### config.mk
export PLATFORM = ihp-sg13g2
export DESIGN_NAME = countdown_timer
export DESIGN_NICKNAME = d
export VERILOG_FILES = /design/src/rtl/countdown_timer.sv
export SDC_FILE = /design/constraint.sdc
export NUM_CORES = 1
export LEC_CHECK = 0
export ABC_AREA = 1
export BUFFER_PORTS_ARGS = -buffer_cell sg13g2_buf_4
export CAP_MARGIN = 20
export CORE_AREA = 24 24 87 90
export DETAILED_ROUTE_END_ITERATION = 16
export DIE_AREA = 0 0 111 114
export GPL_TIMING_DRIVEN = 0
export PLACE_DENSITY = 0.56
export SLEW_MARGIN = 0
export SYNTH_ARGS = -nofsm -noshare
export SYNTH_HDL_FRONTEND = slang
export SYNTH_SLANG_ARGS = --single-unit
### constraint.sdc
create_clock -name clk -period 1.2 [get_ports clk]
set_input_delay 0.12 -clock clk [delete_from_list [all_inputs] [get_ports clk]]
set_output_delay 0.12 -clock clk [all_outputs]
set_load 0.01 [all_outputs]
### src/rtl/countdown_timer.sv
// countdown_timer: loadable down-counter with one-shot or periodic reload.
//   clk      : rising-edge clock
//   reset    : asynchronous active-high reset
//   load     : capture load_val into count and the reload register
//   load_val : countdown start value
//   en       : decrement enable (0 pauses)
//   count    : registered counter value
//   busy     : high while running
//   done     : registered single-cycle terminal pulse
//   zero     : combinational count == 0
module countdown_timer #(
    parameter int WIDTH       = 8,
    parameter int AUTO_RELOAD = 0
) (
    input  logic             clk,
    input  logic             reset,
    input  logic             load,
    input  logic [WIDTH-1:0] load_val,
    input  logic             en,
    output logic [WIDTH-1:0] count,
    output logic             busy,
    output logic             done,
    output logic             zero
);
    typedef enum logic {IDLE, RUN} state_t;
    state_t state, state_n;
    logic [WIDTH-1:0] rl, rl_n, count_n;
    logic done_n, rst_n;
    // flops clear on an active-low net derived from the external reset
    assign rst_n = ~reset;
    always_ff @(posedge clk or negedge rst_n) begin
        if (!rst_n) begin
            state <= IDLE;
            count <= '0;
            rl    <= '0;
            done  <= 1'b0;
        end else begin
            state <= state_n;
            count <= count_n;
            rl    <= rl_n;
            done  <= done_n;
        end
    end
    always_comb begin
        state_n = state;
        count_n = count;
        rl_n    = rl;
        done_n  = 1'b0;
        if (load) begin
            count_n = load_val;
            rl_n    = load_val;
            state_n = (load_val != '0) ? RUN : IDLE;
        end else if (state == RUN && en) begin
            if (count > WIDTH'(1)) begin
                count_n = count - 1'b1;
            end else if (count == WIDTH'(1)) begin
                // terminal step: pulse done, then either restart from rl or stop at 0
                done_n  = 1'b1;
                count_n = (AUTO_RELOAD != 0) ? rl : '0;
                state_n = (AUTO_RELOAD != 0) ? RUN : IDLE;
            end
        end
    end
    assign busy = (state == RUN);
    assign zero = (count == '0);
endmodule

# Yosys cells after proc, flatten, opt, wreduce, memory -nomap -nowiden

Cells that the tools add are included.

Register bits: 10
Input port bits: 12
Word-level logic and storage cells: 28

$add $sub $neg: 1
$lt $le $gt $ge: 1
Equal/unequal tests: 2
Muxes and demuxes: 13
Reductions and logical operators: 8

Operator list:

| cell                | count |
|---|---|
| $mux 8              | 4 |
| $mux 1              | 9 |
| $eq 8x1->1 const B  | 1 |
| $gt 8x1->1 const B  | 1 |
| $logic_not 8->1     | 1 |
| $reduce_bool 8->1   | 1 |
| $sub 8x1->8 const B | 1 |
| $reduce_bool 2->1   | 2 |
| $reduce_and 3->1    | 1 |
| $reduce_bool 3->1   | 1 |
| $ne 2x2->1 const B  | 1 |
| $reduce_and 2->1    | 1 |
| $logic_and 1x1->1   | 1 |

# Longest topological paths before layout

Gate-level depths: netlist (run 1).

Depth after elaboration: 5
Mapped depth: 10
Depth with buffers taken out: 9

# Worst setup path after synthesis (run 1)

OpenSTA, ideal clock, no wires.

Path kind: register to register
Start: register count[0]
End: register count[6]
Arrival: 853 ps
Slack: 231 ps
Cell stages (with the launch flop): 10
Path buffers: 1
Clock period less this slack: 969 ps
Path through: dfrbpq_1 nor2_2 nor2b_2 nand2_2 nand2b_2 nand2_2 buf_8 nand2_2 nand2_1 nand2_1

Cells in the longest elaborated chain, start to end: 4
Elaborated cells between the ends (all ways): 8

Ends and longest elaborated chain:

| element                                          | line   | source |
|---|---|---|
| start: declaration                               | 20     | `output logic [WIDTH-1:0] count,` |
| start signal: assignment                         | 39     | `count <= count_n;` |
| $sub 8x1->8 / $gt 8x1->1 (equally long branches) | 55, 54 |  |
| $mux 8                                           | 54     | `if (count > WIDTH'(1)) begin` |
| $mux 8                                           | 53     | `end else if (state == RUN && en) begin` |
| $mux 8                                           | 49     | `if (load) begin` |

Several ways; a longest one is shown, not always the timed one. The select of a mux whose other input is x is not followed.
A chain may end at the register's enable or synchronous reset.

# Worst setup path in the final report (run 1)

Start: register count[4]
End: output port zero

Cells in the longest elaborated chain, start to end: 1

Ends and longest elaborated chain:

| element          | line | source |
|---|---|---|
| $logic_not 8->1  | 65   | `assign zero = (count == '0);` |
| end: declaration | 23   | `output logic zero` |

No other way between the ends.

==> qor.yml, run 1 <==
floorplan:
  taps: 0
  die_w_um: 111
  die_area_sq_um: 12650
  initial_core_util_pct: 34.45
  rows: 16
  io_pins: 23
  core_sq_um: 3803
  die_h_um: 114
yosys:
  ys_ff_latch: 10
  yosysSeqAreaShare_pct: 37.40
  syn_area_per_cell_sq_um: 12.48
  yosysUniqueCellTypes: 19
  yosysTopAreaCell: "dfrbpq_1"
  yosys-top-cells-area: "dfrbpq_1 37%, nand2_1 23%, nand3_1 11%"
  syn_inst: 105
  netlist.area_leader.share_pct: 37.40
  ys_warn_count: 1
  synth_area_sq_um: 1310
  syn_nets: 117
placement:
  place_hpwl_um: 2471
  placed_area_sq_um: 1666
  numPortBuffers: 22
  gp_congestion: 0.5018
detailed_routing:
  ant_nets: 0
  routedWlPerCell_um: 21.34
  first_iter_violations: 53
  drc_errors: 0
  routed_wl_um: 3030
  dr.pass1.iters: 4
  via_per_inst: 5.387
  vias: 765
clocking:
  clk_latency_ns: 0.16
  clkSinkCount: 10
  hold_buffers: 0
  cts_tree: "done"
  cts_root_buf: "buf_2"
  clk_pin_slew_ns: 0.06
  cts_buffer_depth: 2
  cts_buffers: 3
  cts_htree_levels: 1
layout:
  fillers: 247
  final_core_util_pct: 46.61
  final_cell_area_sq_um: 1773
  fin_nets: 156
  multi_input_area_sq_um: 749.3
  drive_gt1_share_pct: 33.80
  regArea_sq_um: 497.1
  n_antenna_cell: 0
  syn_to_final_growth_pct: 35.32
min_path:
  hp-start: "en"
  hold_path.class: "in -> reg"
  whs_path_depth: 3
timing:
  rsz0062_at_grt: "true"
  layout_min_cycle_time_ns: 1.114
  worst_pin_slew_ns: 0.2421
  slew-limit-headroom_pct: 90.35
  slew_violations: 0
  skew_ns: 0.003734
  drv_fanout: 0
  clock.fmax_ghz: 0.8974
  fin_crit_sh_pct: 92.86
  setup_viol: 0
  fin_setup_tns_ns: 0
  hold_viol_final: 0
  hold_slack_ns: 0.1504
pwr:
  power.density_nw_per_um2: 584.6
  leakage_nw: 136.2
  finalPower_mw: 1.036
  ir_drop_uv: 3782
setup_path:
  required_ns: 1.08
  endpoint_kind: "output pin"
  r2r-start: "count[0]$_DFFE_PP0P_"
  crit_type: "reg -> out"
  crit_arrival_ns: 0.99
  crit_start: "count[4]$_DFFE_PP0P_"
  startpoint_type: "flop"
  r2r_cells: 11
  cp_max_fo: 8
global_routing:
  grt_max_degree: 9
  grt_pass1_vias: 752
  antenna_found_initial: 0
  grt_pass1_wl_um: 4723
  grt_usage_pct: 3.459
  grt.overflow.total: 0
flow_run:
  drv_cap: 0
outcome:
  status: "finished clean"
-- per-layer routing --
layer	global-route usage (%)	vias up	wire length [um]
Metal1	-	419	-
Metal2	7.944	335	1484
Metal3	6.110	11	1489
Metal4	0	0	55
Metal5	0	-	0
-- per-stage QoR --
step	worst slack [ns]	cells
final	0.08572	142
after global routing	-0.01110	142
after CTS	0.02124	137
after detailed placement	-0.05866	132
after global placement	0.1317	127
after floorplan	0.2311	105
-- path summary, 6_finish.rpt --
kind / slack, ns / to
hold / removal: 0.15 / done$_DFF_PP0_
max in group asynchronous: 0.68 / count[4]$_DFFE_PP0P_
setup reg to reg: 0.14 / count[6]$_DFFE_PP0P_
setup / recovery: 0.09 / zero
hold reg to reg: 0.32 / count[4]$_DFFE_PP0P_
min in group asynchronous: 0.21 / done$_DFF_PP0_
-- logic make-up after synthesis --
group           count (synthesis)  share of synthesized area [%]
flops                          10                          37.40
compound gates                  3                          2.770
buf+inv                        10                          5.956
simple gates                   80                          51.66
xor+xnor                        2                          2.216
-- critical path, cell delays in order, from the launching register on --
cell	delay (ns)
dfrbpq_2	0.21
nor2_2	0.09
nand2_2	0.09
nor2b_2	0.08
nand2_2	0.06
buf_2	0.09
buf_4	0.09
inv_1	0.04
buf_4	0.09
-- final cells by class --
cell class	count	area share (%)
Multi-Input combinational cell	85	42.27
Sequential cell	10	28.05
Timing Repair Buffer	34	23.75
Buffer	3	2.252
Inverter	7	2.149
Clock buffer	3	1.535
-- power breakdown --
group / total (mW) / internal, mW / switching [mW]
Clock: 0.120 / 0.0498 / 0.0705
Combinational: 0.341 / 0.178 / 0.163
Sequential: 0.575 / 0.529 / 0.0456
-- cell usage in the layout, fill, tap and decap left out --
cell type	instances
nand2_1	42
buf_4	24
nand3_1	16
buf_1	11
inv_1	7
nor2_2	6
nand2_2	6
dfrbpq_1	6
buf_2	4
dfrbpq_2	4
nor2_1	3
nor4_1	3
xnor2_1	2
a21oi_2	1
nor2b_2	1
nand2b_2	1
buf_8	1
a21oi_1	1
a21o_1	1
nor2b_1	1
nand3b_1	1
-- cell usage after synthesis, drive strengths merged --
master / instances
inv: 7
nor2b: 2
a21o: 1
dfrbpq: 10
nor4: 3
xnor2: 2
buf: 3
nand3: 16
nand2: 48
nand3b: 1
a21oi: 2
nand2b: 1
nor2: 9
-- state kept, by name (all words and copies together) (netlist names) --
name	cells
busy	1
count	8
done	1
-- repair_timing --
item,in CTS,in global routing
pin swaps,2,2
setup buffers,2,5
gates resized for setup,3,7
setup endpoints to repair,7,8
Power figures use the tool's default switching activity.
==> inputs of run 2 (changes only) <==
--- a/config.mk
+++ b/config.mk
@@ -13,6 +13,7 @@
 export DIE_AREA = 0 0 111 114
 export GPL_TIMING_DRIVEN = 0
 export PLACE_DENSITY = 0.56
+export RECOVER_POWER = 50
 export SLEW_MARGIN = 0
 export SYNTH_ARGS = -nofsm -noshare
 export SYNTH_HDL_FRONTEND = slang
==> run 2 against run 1 <==
  * Die area unchanged
  * Register-to-register slack about the same
  * Largest cell class unchanged
  * Flip-flop and latch count unchanged
  * Global-route usage unchanged
  * Clock power about the same
  * Critical path depth unchanged
  * Cell area decreased by 0.41%
  * First-iteration DRC count unchanged
==> qor.yml, run 2 (same netlist as run 1, synthesis figures left out) <==
pwr:
  switching_share_pct: 26.92
  pwr-share-seq_pct: 55.5
  p_sw_uw: 278.8
  ir_drop_uv: 3782
  power.density_nw_per_um2: 586.8
  combPwrFrac_pct: 32.9
  finalPower_mw: 1.036
  p_int_uw: 756.9
  leakage_nw: 136.2
  clkPwrFrac_pct: 11.6
clocking:
  cts_buffers: 3
  clkSinkCount: 10
  clk_pin_slew_ns: 0.06
  cts_tree: "done"
  cts_buffer_depth: 2
  clk_latency_ns: 0.16
  cts_htree_levels: 1
  cts_root_buf: "buf_2"
placement:
  gp_congestion: 0.5018
  place_hpwl_um: 2471
  dp_cells: 132
  numPortBuffers: 22
global_routing:
  grt_pass1_wl_um: 4723
  grt.overflow.total: 0
  grt_pass1_vias: 752
  grt_usage_pct: 3.459
  antenna_found_initial: 0
  grt_max_degree: 9
layout:
  syn_to_final_growth_pct: 34.76
  largest_register: "count"
  fin_cells: 142
  largest_reg_flops: 8
  fin_nets: 156
  drive_gt1_share_pct: 32.39
  n_antenna_cell: 0
  final_common_cell: "nand2_1"
  final_cell_mix: "42 x nand2_1, 22 x buf_4, 16 x nand3_1, 12 x buf_1, 7 x inv_1"
outcome:
  status: "finished clean"
setup_path:
  crit_arrival_ns: 0.99
  r2r_cells: 11
  crit_start: "count[4]$_DFFE_PP0P_"
  r2r-start: "count[0]$_DFFE_PP0P_"
  required_ns: 1.08
  r2r_setup_slack_ns: 0.14
  cp-endpoint: "zero"
  endpoint_kind: "output pin"
  cp_max_fo: 8
  startpoint_type: "flop"
  crit_type: "reg -> out"
  reg2reg_to: "count[6]$_DFFE_PP0P_"
timing:
  worst_pin_slew_ns: 0.2421
  fin_setup_tns_ns: 0
  hold_viol_final: 0
  rsz0062_at_grt: "true"
  setup_viol: 0
  slew_violations: 0
  slew-limit-headroom_pct: 90.35
  clock.fmax_ghz: 0.8974
  layout_min_cycle_time_ns: 1.114
  drv_fanout: 0
  skew_ns: 0.003734
  fin_crit_sh_pct: 92.86
detailed_routing:
  first_iter_violations: 53
  dr.pass1.iters: 4
  ant_nets: 0
  drc_errors: 0
  routed_wl_um: 3031
  via_per_inst: 5.387
  vias: 765
  routedWlPerCell_um: 21.35
floorplan:
  taps: 0
  rows: 16
  die_area_sq_um: 12650
  core_sq_um: 3803
  io_pins: 23
  die_w_um: 111
  die_h_um: 114
  initial_core_util_pct: 34.45
flow_run:
  drv_cap: 0
min_path:
  hold_path.class: "in -> reg"
==> run 2: metrics by stage <==
stage	hold WS [ns]	worst slack [ns]	instance area [sq um]	util, %
3_3_place_gp	0.2917	0.1317	1629	42.84
4_1_cts	0.1419	0.02124	1715	45.09
6_report	0.1504	0.08572	1765	46.42
3_5_place_dp	0.2993	-0.05866	1666	43.80
5_1_grt	0.1428	-0.01110	1765	46.42
2_1_floorplan	0.2299	0.2311	1310	-
==> run 2: routing by layer <==
metal | GRT usage [%] | vias to the layer above | wire [um] | share of wire [%]
Metal4 | 0 | 0 | 55 | 1.8
Metal5 | 0 | - | 0 | 0
Metal1 | - | 419 | - | -
Metal2 | 7.944 | 335 | 1489 | 49
Metal3 | 6.110 | 11 | 1486 | 49
==> run 2: critical path, cell delays in order (launching register included) <==
cell      delay (ns)
dfrbpq_2        0.21
nor2_2          0.09
nand2_2         0.09
nor2b_2         0.08
nand2_2         0.06
buf_2           0.09
buf_4           0.09
inv_1           0.04
buf_4           0.09
==> run 2: final cells by class <==
cell class | instances | area, sq um
buffer | 3 | 39.92
timing repair buffer | 34 | 413.7
sequential | 10 | 497.1
fill | 248 | 2038
clock buffer | 3 | 27.22
inverter | 7 | 38.10
multi-input combinational | 85 | 749.3
==> run 2: power groups by stage <==
stage                     registers (mW)  clock network (mW)  logic [mW]
after CTS                          0.567               0.125       0.333
final                              0.575               0.120       0.341
after detailed placement           0.573                   0       0.324
after global routing               0.582               0.138       0.378
after global placement             0.573                   0       0.320
after floorplan                    0.576                   0       0.177
==> run 2: repair_timing <==
item                                    CTS  global route
hold buffers                              0             0
resized for setup                         3             7
setup buffers                             2             5
endpoints found under the setup margin    7             8
pin swaps                                 2             2
==> run 2: worst min path at each step <==
stage	startpoint	end	slack, ns	cells after the start
2_1_floorplan	en	done$_DFF_PP0_	0.23	2
3_3_place_gp	count[5]$_DFFE_PP0P_	count[5]$_DFFE_PP0P_	0.29	2
3_5_place_dp	count[5]$_DFFE_PP0P_	count[5]$_DFFE_PP0P_	0.30	2
4_1_cts	en	done$_DFF_PP0_	0.14	3
5_1_grt	en	done$_DFF_PP0_	0.14	3
6_report	en	done$_DFF_PP0_	0.15	3
==> inputs of run 3 (changes only) <==
--- a/config.mk
+++ b/config.mk
@@ -13,7 +13,7 @@
 export DIE_AREA = 0 0 111 114
 export GPL_TIMING_DRIVEN = 0
 export PLACE_DENSITY = 0.56
-export RECOVER_POWER = 50
+export RECOVER_POWER = 25
 export SLEW_MARGIN = 0
 export SYNTH_ARGS = -nofsm -noshare
 export SYNTH_HDL_FRONTEND = slang
==> run 3 against run 2 <==
  * Count of clock-buffer cells in the layout is the same
  * Highest routed layer unchanged
  * Final cell count stayed put
  * Worst setup slack got worse by 0.0041 ns
  * Sequential power about the same
  * Worst hold slack about the same
  * First-iteration DRC count stayed put
  * Critical path depth stayed put
  * Clock skew hardly changed
  * Flip-flop and latch count did not move
  * Global-route usage is the same
  * Cell area up 0.41%
  * Wire length grew 0.13%
==> qor.yml, run 3 (same netlist as run 1, synthesis figures left out) <==
outcome:
  status: "finished clean"
setup_path:
  worst-path-buf-inv: 4
  r2r_setup_slack_ns: 0.14
  critical_path.max_stage_delay_ns: 0.21
  cp_max_fo: 8
  r2r-start: "count[0]$_DFFE_PP0P_"
  required_ns: 1.08
  reg2reg_to: "count[6]$_DFFE_PP0P_"
  crit_path_cell_trace: "nor2_2 -> nand2_2 -> nor2b_2 -> nand2_2 -> buf_2 -> buf_4 -> inv_1 -> buf_4"
  crit_type: "reg -> out"
  crit_arrival_ns: 1.00
  cp_slowest_cell: "dfrbpq_2"
  cp_top_family: "simple AND/OR/NAND/NOR gates"
  startpoint_type: "flop"
  endpoint_kind: "output pin"
  r2r_cells: 11
global_routing:
  antenna_found_initial: 0
  grt_max_degree: 9
  grt_pass1_vias: 752
  grt_usage_pct: 3.459
  grt.overflow.total: 0
  grt_pass1_wl_um: 4723
timing:
  slew-limit-headroom_pct: 90.35
  layout_min_cycle_time_ns: 1.118
  worst_pin_slew_ns: 0.2420
  setup_viol: 0
  drv_fanout: 0
  clock.fmax_ghz: 0.8941
  slew_violations: 0
  fin_setup_tns_ns: 0
  rsz0062_at_grt: "true"
  hold_viol_final: 0
  fin_crit_sh_pct: 93.20
  skew_ns: 0.003734
detailed_routing:
  routed_wl_um: 3035
  routedWlPerCell_um: 21.37
  wl_metal2_um: 1510
  dr.pass1.iters: 4
  wl_metal4_um: 31
  via_per_inst: 5.415
  ant_nets: 0
  first_iter_violations: 53
  metal3_length_um: 1494
  vias: 769
  drc_errors: 0
clocking:
  clkSinkCount: 10
  clk_latency_ns: 0.16
  hold_buffers: 0
  cts_root_buf: "buf_2"
  cts_htree_levels: 1
  cts_buffer_depth: 2
  cts_tree: "done"
  clk_pin_slew_ns: 0.06
  cts_buffers: 3
placement:
  numPortBuffers: 22
  gp_congestion: 0.5018
  place_hpwl_um: 2471
floorplan:
  initial_core_util_pct: 34.45
  taps: 0
  die_area_sq_um: 12650
  die_h_um: 114
  io_pins: 23
  core_sq_um: 3803
  rows: 16
  die_w_um: 111
flow_run:
  drv_cap: 0
layout:
  fin_nets: 156
  largest_reg_flops: 8
  final_core_util_pct: 46.61
  final_common_cell: "nand2_1"
  largest_register: "count"
  final_cell_mix: "42 x nand2_1, 23 x buf_4, 16 x nand3_1, 11 x buf_1, 7 x inv_1"
  drive_gt1_share_pct: 33.10
  syn_to_final_growth_pct: 35.32
  n_antenna_cell: 0
min_path:
  hp-start: "en"
  whs_path_depth: 3
  hold_path.class: "in -> reg"
  min_delay_worst_endpoint: "done$_DFF_PP0_"
pwr:
  power.density_nw_per_um2: 584.8
  leakage_nw: 136.1
  ir_drop_uv: 3781
[run 3: cell types whose count changed in the layout (fill, tap and decap cells not counted)]
cell	before	now
buf_1	12	11
buf_4	22	23
[run 3: how the worst max path moves through the flow]
stage | from | end | depth (start not counted)
after floorplan | count[0]$_DFFE_PP0P_ | count[6]$_DFFE_PP0P_ | 9
after global placement | count[0]$_DFFE_PP0P_ | count[6]$_DFFE_PP0P_ | 9
after detailed placement | count[6]$_DFFE_PP0P_ | count[4]$_DFFE_PP0P_ | 10
after CTS | count[3]$_DFFE_PP0P_ | zero | 8
after global routing | count[4]$_DFFE_PP0P_ | zero | 8
final | count[4]$_DFFE_PP0P_ | zero | 8
[run 3: routing by layer]
| metal | GRT usage (%) | share of wire (%) | up-vias |
|---|---|---|---|
| Metal2 | 7.944 | 50 | 340 |
| Metal3 | 6.110 | 49 | 10 |
| Metal1 | - | - | 419 |
| Metal4 | 0 | 1.0 | 0 |
| Metal5 | 0 | 0 | - |
[run 3: area by class of cell]
class | count | area, sq um
multi-input combinational | 85 | 749.3
timing repair buffer | 34 | 420.9
clock buffer | 3 | 27.22
buffer | 3 | 39.92
fill | 247 | 2030
inverter | 7 | 38.10
sequential | 10 | 497.1
[run 3: power breakdown]
group          switching [mW]  internal, mW
Sequential             0.0456         0.529
Combinational           0.163         0.178
Clock                  0.0705        0.0498
Total                   0.279         0.757
[run 3: through the flow]
stage / power [mW] / hold slack, ns / cells / worst slack (ns) / cell area (sq um)
global route: 1.098 / 0.1428 / 142 / -0.01110 / 1773
floorplan: 0.7524 / 0.2299 / 105 / 0.2311 / 1310
finish: 1.037 / 0.1505 / 142 / 0.08161 / 1773
global placement: 0.8929 / 0.2917 / 127 / 0.1317 / 1629
detailed placement: 0.8970 / 0.2993 / 132 / -0.05866 / 1666
CTS: 1.024 / 0.1419 / 137 / 0.02124 / 1715
[run 3: what timing repair did]
action	4_1_cts	5_1_grt
cloned	0	0
pin swaps	2	2
setup buffers	2	5
setup endpoints to repair	7	8
resized for setup	3	7
[run 3: worst min-delay path: stages]
cell and delay [ns]:
buf_4 0.06, nand2_1 0.05, nor4_1 0.05
